### src/rtl/tft_timing_gen.sv
// Pixel-clock timing generator for a parallel RGB TFT panel.
// Generates HSYNC/VSYNC/DE and frame-start from free-running pixel/line counters.
// Pulls pixels from the upstream line FIFO over a ready/valid handshake.
// All panel pins come from one register stage.
// The panel is held idle until the PLL lock has been stable for LOCK_WAIT clocks.
module tft_timing_gen #(
  parameter int unsigned H_ACTIVE  = 480,
  parameter int unsigned H_FP      = 2,
  parameter int unsigned H_SYNC    = 41,
  parameter int unsigned H_BP      = 2,
  parameter int unsigned V_ACTIVE  = 272,
  parameter int unsigned V_FP      = 2,
  parameter int unsigned V_SYNC    = 10,
  parameter int unsigned V_BP      = 2,
  parameter int unsigned LOCK_WAIT = 1024,
  parameter int unsigned RGB_W     = 24
) (
  input  logic             clkTFT10,
  input  logic             sysRst_n,
  input  logic             locked,
  input  logic             enable,
  input  logic [RGB_W-1:0] pixData,
  input  logic             pixValid,
  output logic             pixReady,
  output logic             tftHsync,
  output logic             tftVsync,
  output logic             tftDe,
  output logic [RGB_W-1:0] tftRgb,
  output logic             frameStart,
  output logic             underflow,
  input  logic             underflowClr,
  output logic             running
);

  localparam int unsigned H_TOTAL = H_ACTIVE + H_FP + H_SYNC + H_BP;
  localparam int unsigned V_TOTAL = V_ACTIVE + V_FP + V_SYNC + V_BP;
  localparam int unsigned HW      = $clog2(H_TOTAL);
  localparam int unsigned VW      = $clog2(V_TOTAL);
  localparam int unsigned LCW     = $clog2(LOCK_WAIT + 1);

  localparam logic [HW-1:0]  H_LAST    = HW'(H_TOTAL - 1);
  localparam logic [VW-1:0]  V_LAST    = VW'(V_TOTAL - 1);
  localparam logic [LCW-1:0] LOCK_LAST = LCW'(LOCK_WAIT - 1);

  // Region bounds kept as 32-bit values so H_BP/V_BP = 0 cannot overflow the counter width.
  localparam int unsigned HS_BEG = H_ACTIVE + H_FP;
  localparam int unsigned HS_END = H_ACTIVE + H_FP + H_SYNC;
  localparam int unsigned VS_BEG = V_ACTIVE + V_FP;
  localparam int unsigned VS_END = V_ACTIVE + V_FP + V_SYNC;

  localparam logic [0:0] ST_IDLE = 1'b0;
  localparam logic [0:0] ST_RUN  = 1'b1;

  logic [0:0]       r_state;
  logic [0:0]       w_state_d;
  logic [HW-1:0]    r_hcnt;
  logic [HW-1:0]    w_hcnt_d;
  logic [VW-1:0]    r_vcnt;
  logic [VW-1:0]    w_vcnt_d;
  logic [LCW-1:0]   r_lock_cnt;
  logic             r_lock_meta;
  logic             r_lock_sync;

  logic             r_hsync;
  logic             r_vsync;
  logic             r_de;
  logic [RGB_W-1:0] r_rgb;
  logic             r_frame_start;
  logic             r_underflow;

  logic             w_run;
  logic             w_act;
  logic             w_hs;
  logic             w_vs;
  logic             w_lock_done;
  logic             w_frame_end;

  assign w_run       = (r_state == ST_RUN);
  assign w_act       = (32'(r_hcnt) < H_ACTIVE) && (32'(r_vcnt) < V_ACTIVE);
  assign w_hs        = (32'(r_hcnt) >= HS_BEG) && (32'(r_hcnt) < HS_END);
  assign w_vs        = (32'(r_vcnt) >= VS_BEG) && (32'(r_vcnt) < VS_END);
  assign w_lock_done = r_lock_sync && (r_lock_cnt == LOCK_LAST);
  assign w_frame_end = (r_hcnt == H_LAST) && (r_vcnt == V_LAST);

  // Two-flop synchronizer for the asynchronous PLL lock.
  always_ff @(posedge clkTFT10 or negedge sysRst_n) begin
    if (!sysRst_n) begin
      r_lock_meta <= 1'b0;
      r_lock_sync <= 1'b0;
    end else begin
      r_lock_meta <= locked;
      r_lock_sync <= r_lock_meta;
    end
  end

  // Lock stability counter; saturates so a later enable restarts without a new wait.
  always_ff @(posedge clkTFT10 or negedge sysRst_n) begin
    if (!sysRst_n) begin
      r_lock_cnt <= '0;
    end else if (!r_lock_sync) begin
      r_lock_cnt <= '0;
    end else if (r_lock_cnt != LOCK_LAST) begin
      r_lock_cnt <= r_lock_cnt + LCW'(1);
    end
  end

  // Next-state and counter logic: frames always complete unless lock is lost.
  always_comb begin
    w_state_d = r_state;
    w_hcnt_d  = '0;
    w_vcnt_d  = '0;
    if (r_state == ST_RUN) begin
      if (!r_lock_sync) begin
        w_state_d = ST_IDLE;
      end else if (w_frame_end && !enable) begin
        w_state_d = ST_IDLE;
      end else if (r_hcnt == H_LAST) begin
        w_vcnt_d = (r_vcnt == V_LAST) ? '0 : r_vcnt + VW'(1);
      end else begin
        w_hcnt_d = r_hcnt + HW'(1);
        w_vcnt_d = r_vcnt;
      end
    end else if (w_lock_done && enable) begin
      w_state_d = ST_RUN;
    end
  end

  // State and counter registers.
  always_ff @(posedge clkTFT10 or negedge sysRst_n) begin
    if (!sysRst_n) begin
      r_state <= ST_IDLE;
      r_hcnt  <= '0;
      r_vcnt  <= '0;
    end else begin
      r_state <= w_state_d;
      r_hcnt  <= w_hcnt_d;
      r_vcnt  <= w_vcnt_d;
    end
  end

  // Panel output stage: one cycle behind the counters, forced idle outside RUN.
  always_ff @(posedge clkTFT10 or negedge sysRst_n) begin
    if (!sysRst_n) begin
      r_hsync       <= 1'b1;
      r_vsync       <= 1'b1;
      r_de          <= 1'b0;
      r_rgb         <= '0;
      r_frame_start <= 1'b0;
    end else begin
      r_hsync       <= ~(w_run && w_hs);
      r_vsync       <= ~(w_run && w_vs);
      r_de          <= w_run && w_act;
      r_rgb         <= (w_run && w_act && pixValid) ? pixData : '0;
      r_frame_start <= w_run && (r_hcnt == '0) && (r_vcnt == '0);
    end
  end

  // Sticky underflow flag; a new miss beats a simultaneous clear.
  always_ff @(posedge clkTFT10 or negedge sysRst_n) begin
    if (!sysRst_n) begin
      r_underflow <= 1'b0;
    end else if (w_run && w_act && !pixValid) begin
      r_underflow <= 1'b1;
    end else if (underflowClr) begin
      r_underflow <= 1'b0;
    end
  end

  assign pixReady   = w_run && w_act;
  assign tftHsync   = r_hsync;
  assign tftVsync   = r_vsync;
  assign tftDe      = r_de;
  assign tftRgb     = r_rgb;
  assign frameStart = r_frame_start;
  assign underflow  = r_underflow;
  assign running    = w_run;

endmodule

### config.mk
export PLATFORM = ihp-sg13g2
export DESIGN_NAME = tft_timing_gen
export DESIGN_NICKNAME = d
export VERILOG_FILES = /design/src/rtl/tft_timing_gen.sv
export SDC_FILE = /design/constraint.sdc
export NUM_CORES = 1
export LEC_CHECK = 0
export BUFFER_PORTS_ARGS = -buffer_cell sg13g2_buf_2
export CAP_MARGIN = 20
export CORE_MARGIN = 20
export CORE_UTILIZATION = 45
export CTS_BUF_LIST = sg13g2_buf_8
export DETAILED_ROUTE_END_ITERATION = 7
export PLACE_DENSITY = 0.74
export SLEW_MARGIN = 30
export SYNTH_ARGS = -nofsm -noshare
export SYNTH_HDL_FRONTEND = slang
export SYNTH_SLANG_ARGS = --single-unit
### constraint.sdc
create_clock -name clkTFT10 -period 1.1 [get_ports clkTFT10]
set_clock_uncertainty 0.1 [all_clocks]
set_input_delay 0.055 -clock clkTFT10 [delete_from_list [all_inputs] [get_ports clkTFT10]]
set_output_delay 0.055 -clock clkTFT10 [all_outputs]
set_load 0.02 [all_outputs]
; After elaboration in Yosys (flattened, before gate mapping)
; Index checks and enable logic that the tools add are counted.
[totals]
elab_cells = 66
output_inout_bits = 31
ff_bits = 62
latchBits = 0
n_memories = 0
ram_bits = 0
romBits = 0
[op_classes]
n_reduce_logical = 19
mux = 18
n_div = 0
n_bitwise = 2
n_eq_ne = 6
addsub = 3
magnitude_cmp = 6
shift = 0
n_mul = 0
[op_table]
columns = cell, n
row1 = 9-bit two-way mux, 5
row2 = 10-bit two-way mux, 4
row3 = 24-bit two-way mux, 1
row4 = 11-bit two-way mux, 2
row5 = 9-bit less-than comparator (second input constant), 2
row6 = 1-bit logical AND, 14
row7 = 11-bit by 1-bit adder with 11-bit output (second input constant), 1
row8 = 11-bit by 10-bit equality test with 1-bit output (second input constant), 1
row9 = 11-bit by 10-bit != test with 1-bit output (second input constant), 1
row10 = 10-bit by 1-bit adder with 10-bit output (second input constant), 1
row11 = 10-bit equality test (second input constant), 1
row12 = 10-bit by 9-bit >= comparator with 1-bit output (second input constant), 1
row13 = 10-bit logical NOT, 1
row14 = 10-bit less-than comparator (second input constant), 1
row15 = 10-bit by 9-bit less-than comparator with 1-bit output (second input constant), 1
row16 = 9-bit by 1-bit adder with 9-bit output (second input constant), 1
row17 = 9-bit equality test (second input constant), 1
row18 = 9-bit >= comparator (second input constant), 1
row19 = 9-bit logical NOT, 1
row20 = 1-bit two-way mux, 6
row21 = 4-bit by 2-bit != test with 1-bit output (second input constant), 1
row22 = 1-bit logical NOT, 2
row23 = 2-bit by 1-bit != test with 1-bit output (second input constant), 1
row24 = 1-bit inverter, 2
row25 = 2-bit nonzero test, 1

; Depth between registers and ports, before layout
; Gate-level depths: netlist of run 1.
[depth]
ltp_word = 6
depth_mapped = 6
ltp_nobuf = 4

; Least setup slack after synthesis of run 1
; No wires, ideal clock.
[synth_path]
path_type = register to register
from = register r_vcnt[4]
to = register r_rgb[10] (netlist: tftRgb[10])
path_slack_ns = -0.282
t_arrival_ns = 1.166
n_path_buf = 2
t_required_ns = 0.884
path_stages_with_launch = 7
cell_sequence = dfrbpq_1 -> or4_1 -> a221oi_1 -> and2_1 -> buf_8 -> buf_16 -> and2_1
[synth_via]
elab_chain_len = 5
[synth_rtl]
columns = element, line_no
row1 = "start, declared", 58  ; logic [VW-1:0] r_vcnt;
row2 = "start signal, assigned", 137  ; r_vcnt <= w_vcnt_d;
row3 = 9-bit less-than comparator, 79  ; assign w_act = (32'(r_hcnt) < H_ACTIVE) && (32'(r_vcnt) < V_ACTIVE);
row4 = 1-bit logical AND, 79
row5 = 1-bit logical AND, --
row6 = named net pixReady, 24  ; output logic pixReady,
row7 = 1-bit logical AND, 153  ; r_rgb <= (w_run && w_act && pixValid) ? pixData : '0;
row8 = 24-bit two-way mux, 153
row9 = "end signal, assigned", 153
row10 = "end, declared", 67  ; logic [RGB_W-1:0] r_rgb;
; The timed path passes the listed nets, and every way through them passes these cells.
; A chain may end at the register's enable or synchronous reset.

; Worst setup path in the final report of run 1
[layout_path]
from = register r_vcnt[7]
to = register r_rgb[3] (netlist: tftRgb[3])
[layout_via]
elab_chain_len = 5
[layout_rtl]
columns = element, line_no
row1 = 9-bit less-than comparator, 79
row2 = 1-bit logical AND, 79
row3 = 1-bit logical AND (2 in series), 153
row4 = 24-bit two-way mux, 153
; Every way passes these cells.

==> flow_summary.yaml, run 1 <==
grt:
  grt_util_metal4_pct: 0
  grt_pass1_vias: 2515
  grt_overflow: 0
  track_usage_pct: 7.09
  grt.metal3_usage_pct: 9.86
  grt_busiest_layer: "Metal2"
  grt_use_metal2_pct: 19.7
  antenna_found_initial: 0
  grt_pass1_wl_mm: 16.6
  grt_max_degree: 17
setup_path:
  cp_cell_sequence: "or4_1 -> a221oi_1 -> and2_2 -> buf_8 -> and2_1"
  cp.arrival_ns: 1.30
  slowest_delay_ns: 0.26
  path_max_fanout: 6
  path_delay_family: "simple AND/OR/NAND/NOR gates"
  reg2reg_setup_slack_ns: -0.19
  worst_setup_path_start_kind: "flip-flop"
  cp.depth: 5
  path_class: "reg -> reg"
  worstPathRequired_ns: 1.10
  r2r_cells: 5
  crit_slowest_cell: "and2_2"
  path_buf_inv: 1
  end_kind: "flip-flop"
sta:
  tightest_slew_ns: 0.238
  whs_ns: 0.0954
  finalCriticalPeriod_ns: 1.29
  rsz0062_at_grt: "yes"
  setup_tns_ns: -5.50
  clock.fmax_ghz: 0.774
  slew_headroom_pct: 90.5
  fanout_violations: 1
  finalCritPeriodShare_pct: 117
  setup_slack_ns: -0.192
  setup_violations: 41
  hold_viol: 0
  finalMaxSlewViolations: 0
yosys:
  synth_most_common_cell: "dfrbpq_1"
  yosysTopAreaCellShare_pct: 61.0
  synth_common_cells: "dfrbpq_1, and2_1, nor2_1"
  syn_avg_cell_area_um2: 19.7
  ys_seq_area_share_pct: 61.0
  yosys_warnings: 1
  ys_ff_latch: 62
  ys_types: 32
  synth-main-ff-cell: "dfrbpq_1"
  netlist_area_mm2: 0.00498
  synth_area_leader_cell: "dfrbpq_1"
  netlist_instances: 253
  synth_fp_nets: 283
  ys_top_cells_by_area: "dfrbpq_1, and2_1, o21ai_1"
power:
  leakage_nw: 281
  p_sw_mw: 0.747
  comb_power_share_pct: 3.1
  seqPwrFrac_pct: 60.6
  p_int_mw: 4.32
  p_per_area_mw_per_mm2: 709
  pwr-share-clk_pct: 36.3
  peakVddDrop_mv: 6.03
  p_sw_share_pct: 14.7
detailed_routing:
  wl_per_cell_um: 25.2
  viasPerCell: 5.67
  drc_errors: 0
  antenna_left: 0
  first_iter_violations: 126
  dr.pass1.iters: 4
  wl_mm: 11.1
  via_count: 2501
finish:
  antennaDiodeCount: 0
  drive_gt1_share_pct: 29.3
  nets: 459
  instances_no_fill: 441
  fillers: 477
  area_delta_synth_final_pct: 43.6
  postLayoutCoreUtil_pct: 67.0
clock_network:
  clock_latency_ns: 0.22
  cts.sinks: 62
  tritoncts: "done"
  clockBufferDepth: 2
  clkTransAtPathRegs_ns: 0.03
  htreeDepth: 4
  cts_buffers: 17
  clock-root-buffer: "buf_8"
placement:
  globalplace.congestion: 0.544
  dpl.hpwl_mm: 7.42
  dp.cells: 369
  portBuffers: 60
hold_path:
  hold_depth: 0
  hold_path.class: "reg -> reg"
outcome:
  violations: "max-fanout violations, negative setup slack"
  status: "complete, but fails checks"
die:
  ioPinCount: 61
  die_h_um: 145
  start_util_pct: 46.7
  coreArea_mm2: 0.0107
  taps: 0
  num_rows: 27
  chipWidth_um: 145
  die_area_mm2: 0.0211
flow_run:
  max_cap_viol_count: 0
[final timing paths]
kind	to	start
min in group asynchronous	r_vcnt[3]	sysRst_n
max reg2reg	tftRgb[3]	r_vcnt[7]
max	tftRgb[3]	r_vcnt[7]
min reg2reg	r_lock_sync	r_lock_meta
min	r_lock_sync	r_lock_meta
max in group asynchronous	r_vcnt[4]	sysRst_n
[cell type report]
class                      count  area, µm²  area share (%)
clock buffer                  17        401            5.60
clock inverter                14       76.2            1.07
inverter                       8       43.5           0.609
multi-input combinational    171       1780            24.9
sequential                    62       3060            42.7
timing repair buffer         169       1790            25.1
[routing by layer]
layer / routed length (µm) / part of all wire [%] / vias up
Metal1: - / - / 1288
Metal2: 6620 / 59 / 1140
Metal3: 4070 / 37 / 73
Metal4: 441 / 4.0 / 0
Metal5: 0 / 0 / -
[cell families after synthesis]
logic type	after synthesis	share of synthesized area, %
compound gates	27	5.17
xor+xnor	18	5.24
buf+inv	20	4.62
flops	62	61.0
mux	1	0.364
simple gates	125	23.6
[flip-flops by register name, summed over array words and instances (netlist names)]
name	count
r_vcnt	9
tftRgb	24
r_lock_cnt	11
underflow	1
r_lock_sync	1
tftHsync	1
r_lock_meta	1
frameStart	1
tftVsync	1
r_hcnt	10
tftDe	1
running	1
[cells in the final DEF (no fill, tap or decap), types with 7 or more instances in the layout]
cell type      synthesis  routed
nand4_1               11      11
xnor2_1                7       7
xor2_1                11      11
inv_1                  8      22
buf_1                  8      55
o21ai_1               18      18
and2_1                32      31
dfrbpq_1              62      51
nand3_1               14      14
dfrbpq_2               0      11
nor2_1                19      15
nand2_1               16      15
dlygate4sd3_1          0      29
buf_2                  0      74
buf_8                  1      27
[power by group through the flow]
| stage | clock, mW | combinational [mW] | sequential, mW |
|---|---|---|---|
| final | 1.84 | 0.160 | 3.07 |
| after global routing | 1.98 | 0.170 | 3.07 |
| after CTS | 1.86 | 0.156 | 3.07 |
| after detailed placement | 0 | 0.0927 | 3.10 |
| after global placement | 0 | 0.0899 | 3.10 |
| after floorplan | 0 | 0.0113 | 3.10 |
[stage by stage]
stage,setup WS (ns),cell area [µm²],total power [mW]
after floorplan,-0.271,5010,3.11
after global placement,-0.0741,5880,3.18
after detailed placement,-0.123,5880,3.19
after CTS,-0.104,6940,5.08
after global routing,-0.247,7150,5.22
final,-0.192,7150,5.07
[timing repair]
action	in CTS	in global routing
endpoints found under the hold margin	30	0
hold buffers	29	0
setup buffers	5	7
gates resized for setup	19	24
pin swaps	18	15
endpoints found under the setup margin	47	53
Power figures use the tool's default switching activity.
==> run 2, diff against run 1 <==
Settings changed: CTS_BUF_LIST sg13g2_buf_8 to unset.
==> flow_summary.yaml, run 2 (synthesized netlist as in run 1, its figures left out) <==
outcome:
  status: "complete, but fails checks"
  violations: "max-fanout violations, negative setup slack"
grt:
  track_usage_pct: 7.26
  grt_max_degree: 17
  grt_pass1_vias: 2569
  antenna_found_initial: 0
  grt_overflow: 0
  grt_pass1_wl_mm: 17.1
detailed_routing:
  wl_metal4_um: 223
  wl_per_cell_um: 24.8
  first_iter_violations: 106
  wl_mm: 10.9
  via_count: 2483
  drc_errors: 0
  wl_metal2_mm: 6.51
  viasPerCell: 5.63
  antenna_left: 0
  metal3_length_mm: 4.18
  dr.pass1.iters: 4
power:
  p_total_mw: 5.12
  leakage_nw: 284
  p_per_area_mw_per_mm2: 716
  peakVddDrop_mv: 5.56
setup_path:
  reg2reg_setup_slack_ns: -0.22
  path_class: "reg -> reg"
  slowest_delay_ns: 0.21
  path_max_fanout: 6
  end_kind: "flip-flop"
  crit_slowest_cell: "or4_1"
  cp.arrival_ns: 1.42
  r2r_cells: 6
  startpoint: "r_vcnt[5]"
  endpoint: "tftRgb[15]"
  r2r-end: "tftRgb[15]"
  reg2reg_from: "r_vcnt[5]"
  worstPathRequired_ns: 1.20
  cp_cell_sequence: "or4_1 -> a221oi_1 -> buf_1 -> and2_2 -> buf_8 -> and2_1"
  worst_setup_path_start_kind: "flip-flop"
die:
  coreArea_mm2: 0.0107
  die_h_um: 145
  chipWidth_um: 145
  num_rows: 27
  ioPinCount: 61
  die_area_mm2: 0.0211
  start_util_pct: 46.7
  taps: 0
hold_path:
  hold_path.class: "in -> reg"
sta:
  clock.fmax_ghz: 0.760
  whs_ns: 0.0929
  finalMaxSlewViolations: 0
  setup_tns_ns: -5.50
  fanout_violations: 1
  setup_violations: 40
  tightest_slew_ns: 0.240
  slew_headroom_pct: 90.4
  rsz0062_at_grt: "yes"
  hold_viol: 0
  setup_slack_ns: -0.215
  finalCritPeriodShare_pct: 120
  finalCriticalPeriod_ns: 1.32
finish:
  fillers: 472
  layout_common_cells: "buf_2, buf_1, dfrbpq_1"
  area_delta_synth_final_pct: 43.3
  nets: 459
  antennaDiodeCount: 0
  largest_register_ffs: 24
  fin_area_mm2: 0.00714
  final_common_cell: "buf_2"
  drive_gt1_share_pct: 28.6
placement:
  portBuffers: 60
  globalplace.congestion: 0.544
  dpl.hpwl_mm: 7.42
  placed_area_mm2: 0.00588
clock_network:
  htreeDepth: 4
  tritoncts: "done"
  cts.sinks: 62
  clock-root-buffer: "buf_4"
  clockBufferDepth: 2
  clkTransAtPathRegs_ns: 0.03
  cts_buffers: 17
  clock_latency_ns: 0.33
flow_run:
  max_cap_viol_count: 0
run 2: cell types whose count changed in the layout (fill, tap and decap cells not counted), sizes merged:
cell and delta:
buf +12, inv -12
run 2: worst min path at each step:
stage / start / end / slack, ns / cells after the start
floorplan: locked / r_lock_meta / -0.01 / 0
global placement: locked / r_lock_meta / 0.05 / 1
detailed placement: locked / r_lock_meta / 0.05 / 1
CTS: locked / r_lock_meta / 0.08 / 2
global route: locked / r_lock_meta / 0.07 / 2
finish: locked / r_lock_meta / 0.09 / 2
run 2: metrics by stage:
stage / setup slack (ns) / std cells / utilization (%)
after floorplan: -0.271 / 253 / -
after global placement: -0.0741 / 369 / 55.0
after detailed placement: -0.123 / 369 / 55.0
after CTS: -0.202 / 435 / 65.7
after global routing: -0.260 / 441 / 66.9
final: -0.215 / 441 / 66.9
run 2: repair_timing:
item,CTS,global route
setup buffers,6,8
hold buffers,29,0
resized for setup,25,16
pin swaps,18,14
endpoints found under the hold margin,30,0
setup endpoints to repair,48,53
run 2: power breakdown:
part	switching [mW]	internal (mW)
clock network	0.666	1.22
logic	0.0636	0.0981
registers	0.00590	3.06
total	0.735	4.38
run 2: final cells by class:
type | count | area [µm²] | area share [%]
timing repair buffer | 169 | 1780 | 24.9
clock inverter | 2 | 10.9 | 0.152
multi-input combinational | 171 | 1770 | 24.8
inverter | 8 | 43.5 | 0.610
sequential | 62 | 3060 | 42.8
clock buffer | 29 | 479 | 6.71
run 2: critical path, delay by kind of cell, from the launching register on:
family,cells,cell delay [ns]
simple gates,3,0.48
compound gates,1,0.20
flops,1,0.18
buf+inv,2,0.23
run 2: layer usage:
metal | track usage, % | up-vias | part of all wire (%)
Metal4 | 0 | 4 | 2.0
Metal1 | - | 1288 | -
Metal5 | 0 | - | 0.092
Metal3 | 9.74 | 51 | 38
Metal2 | 20.7 | 1140 | 60
==> run 3, diff against run 2 <==
Settings changed: CORE_ASPECT_RATIO set to 0.7.
==> flow_summary.yaml, run 3 (synthesized netlist as in run 1, its figures left out) <==
finish:
  fillers: 456
  fin_area_mm2: 0.00714
  seqCellArea_mm2: 0.00305
  multi_input_area_mm2: 0.00177
  antennaDiodeCount: 0
  largest_register_ffs: 24
  area_delta_synth_final_pct: 43.3
  layout_common_cells: "buf_2, buf_1, dfrbpq_1"
  final_common_cell: "buf_2"
  drive_gt1_share_pct: 28.1
  nets: 458
outcome:
  status: "complete, but fails checks"
  violations: "max-fanout violations, negative setup slack"
grt:
  grt_pass1_wl_mm: 16.3
  grt_overflow: 0
  grt_max_degree: 17
  antenna_found_initial: 0
  track_usage_pct: 6.87
  grt_pass1_vias: 2439
sta:
  rsz0062_at_grt: "yes"
  finalCriticalPeriod_ns: 1.31
  hold_viol: 0
  setup_violations: 40
  clock.fmax_ghz: 0.763
  setup_slack_ns: -0.211
  finalMaxSlewViolations: 0
  fanout_violations: 1
  finalCritPeriodShare_pct: 119
  slew_headroom_pct: 90.6
  setup_tns_ns: -5.96
  tightest_slew_ns: 0.235
die:
  num_rows: 22
  coreArea_mm2: 0.0104
  start_util_pct: 47.8
  taps: 0
  die_h_um: 128
  die_area_mm2: 0.0212
  chipWidth_um: 166
  ioPinCount: 61
setup_path:
  slowest_delay_ns: 0.23
  path_max_fanout: 5
  worst_setup_path_start_kind: "flip-flop"
  crit_slowest_cell: "or4_1"
  reg2reg_setup_slack_ns: -0.21
  cp.arrival_ns: 1.42
  r2r-end: "tftRgb[15]"
  cp_cell_sequence: "or4_1 -> a221oi_1 -> buf_1 -> and2_2 -> buf_8 -> and2_1"
  r2r_cells: 6
  path_class: "reg -> reg"
  end_kind: "flip-flop"
  reg2reg_from: "r_vcnt[7]"
  worstPathRequired_ns: 1.21
detailed_routing:
  metal3_length_mm: 4.00
  wl_metal2_mm: 6.60
  wl_metal4_um: 239
  via_count: 2459
  viasPerCell: 5.61
  wl_mm: 10.8
  wl_per_cell_um: 24.8
  antenna_left: 0
  drc_errors: 0
  first_iter_violations: 160
  dr.pass1.iters: 4
clock_network:
  clkTransAtPathRegs_ns: 0.03
  tritoncts: "done"
  clockBufferDepth: 2
  cts.sinks: 62
  htreeDepth: 4
  cts_buffers: 17
  clock_latency_ns: 0.33
  clock-root-buffer: "buf_4"
hold_path:
  hold_depth: 2
  hold_path_end: "r_lock_meta"
  holdCritStartpoint: "locked"
  hold_path.class: "in -> reg"
placement:
  dpl.hpwl_mm: 7.11
  globalplace.congestion: 0.508
  placed_area_mm2: 0.00587
  portBuffers: 60
power:
  leakage_nw: 267
  p_per_area_mw_per_mm2: 714
  peakVddDrop_mv: 20.8
flow_run:
  max_cap_viol_count: 0
## run 3: layer usage
metal / share of wire [%] / vias to the layer above / GRT usage [%]
Metal4: 2.2 / 2 / 0
Metal2: 61 / 1123 / 19.4
Metal5: 0.018 / - / 0
Metal1: - / 1278 / -
Metal3: 37 / 56 / 9.50
## run 3: critical path, delay by kind of cell, from the launching register on
kind | cells | cell delay (ns)
simple gates | 3 | 0.50
buf+inv | 2 | 0.23
flops | 1 | 0.18
compound gates | 1 | 0.18
## run 3: worst max path at each step
stage / startpoint / endpoint / slack (ns) / cells past startpoint
floorplan: r_vcnt[5] / tftRgb[10] / -0.27 / 6
global placement: r_vcnt[7] / tftRgb[4] / -0.09 / 5
detailed placement: r_vcnt[7] / tftRgb[7] / -0.15 / 5
CTS: r_vcnt[7] / pixReady / -0.18 / 4
global route: r_vcnt[7] / tftRgb[15] / -0.26 / 6
finish: r_vcnt[7] / tftRgb[15] / -0.21 / 6
## run 3: layout make-up
class	count	area share [%]
clock inverter	2	0.152
clock buffer	27	6.51
timing repair buffer	168	25.1
inverter	8	0.610
sequential	62	42.7
multi-input combinational	171	24.9
## run 3: timing repair
item	in CTS	in global routing
pin swaps	15	12
setup buffers	7	9
endpoints found under the hold margin	31	0
resized for setup	16	20
endpoints found under the setup margin	43	56
hold buffers	29	0
## run 3: power by group
group | internal [mW] | total, mW | switching [mW]
clock network | 1.20 | 1.87 | 0.672
registers | 3.06 | 3.07 | 0.00585
logic | 0.0993 | 0.161 | 0.0614
total | 4.36 | 5.10 | 0.739
## run 3: metrics by stage
step,std cells,setup WS (ns),power [mW],hold slack [ns],utilization (%)
after detailed placement,365,-0.147,3.19,0.0469,56.3
after CTS,430,-0.184,5.09,0.0786,67.1
final,438,-0.211,5.10,0.0918,68.5
after global placement,365,-0.0940,3.19,0.0475,56.3
after global routing,438,-0.264,5.20,0.0748,68.5
after floorplan,253,-0.271,3.11,-0.0128,-
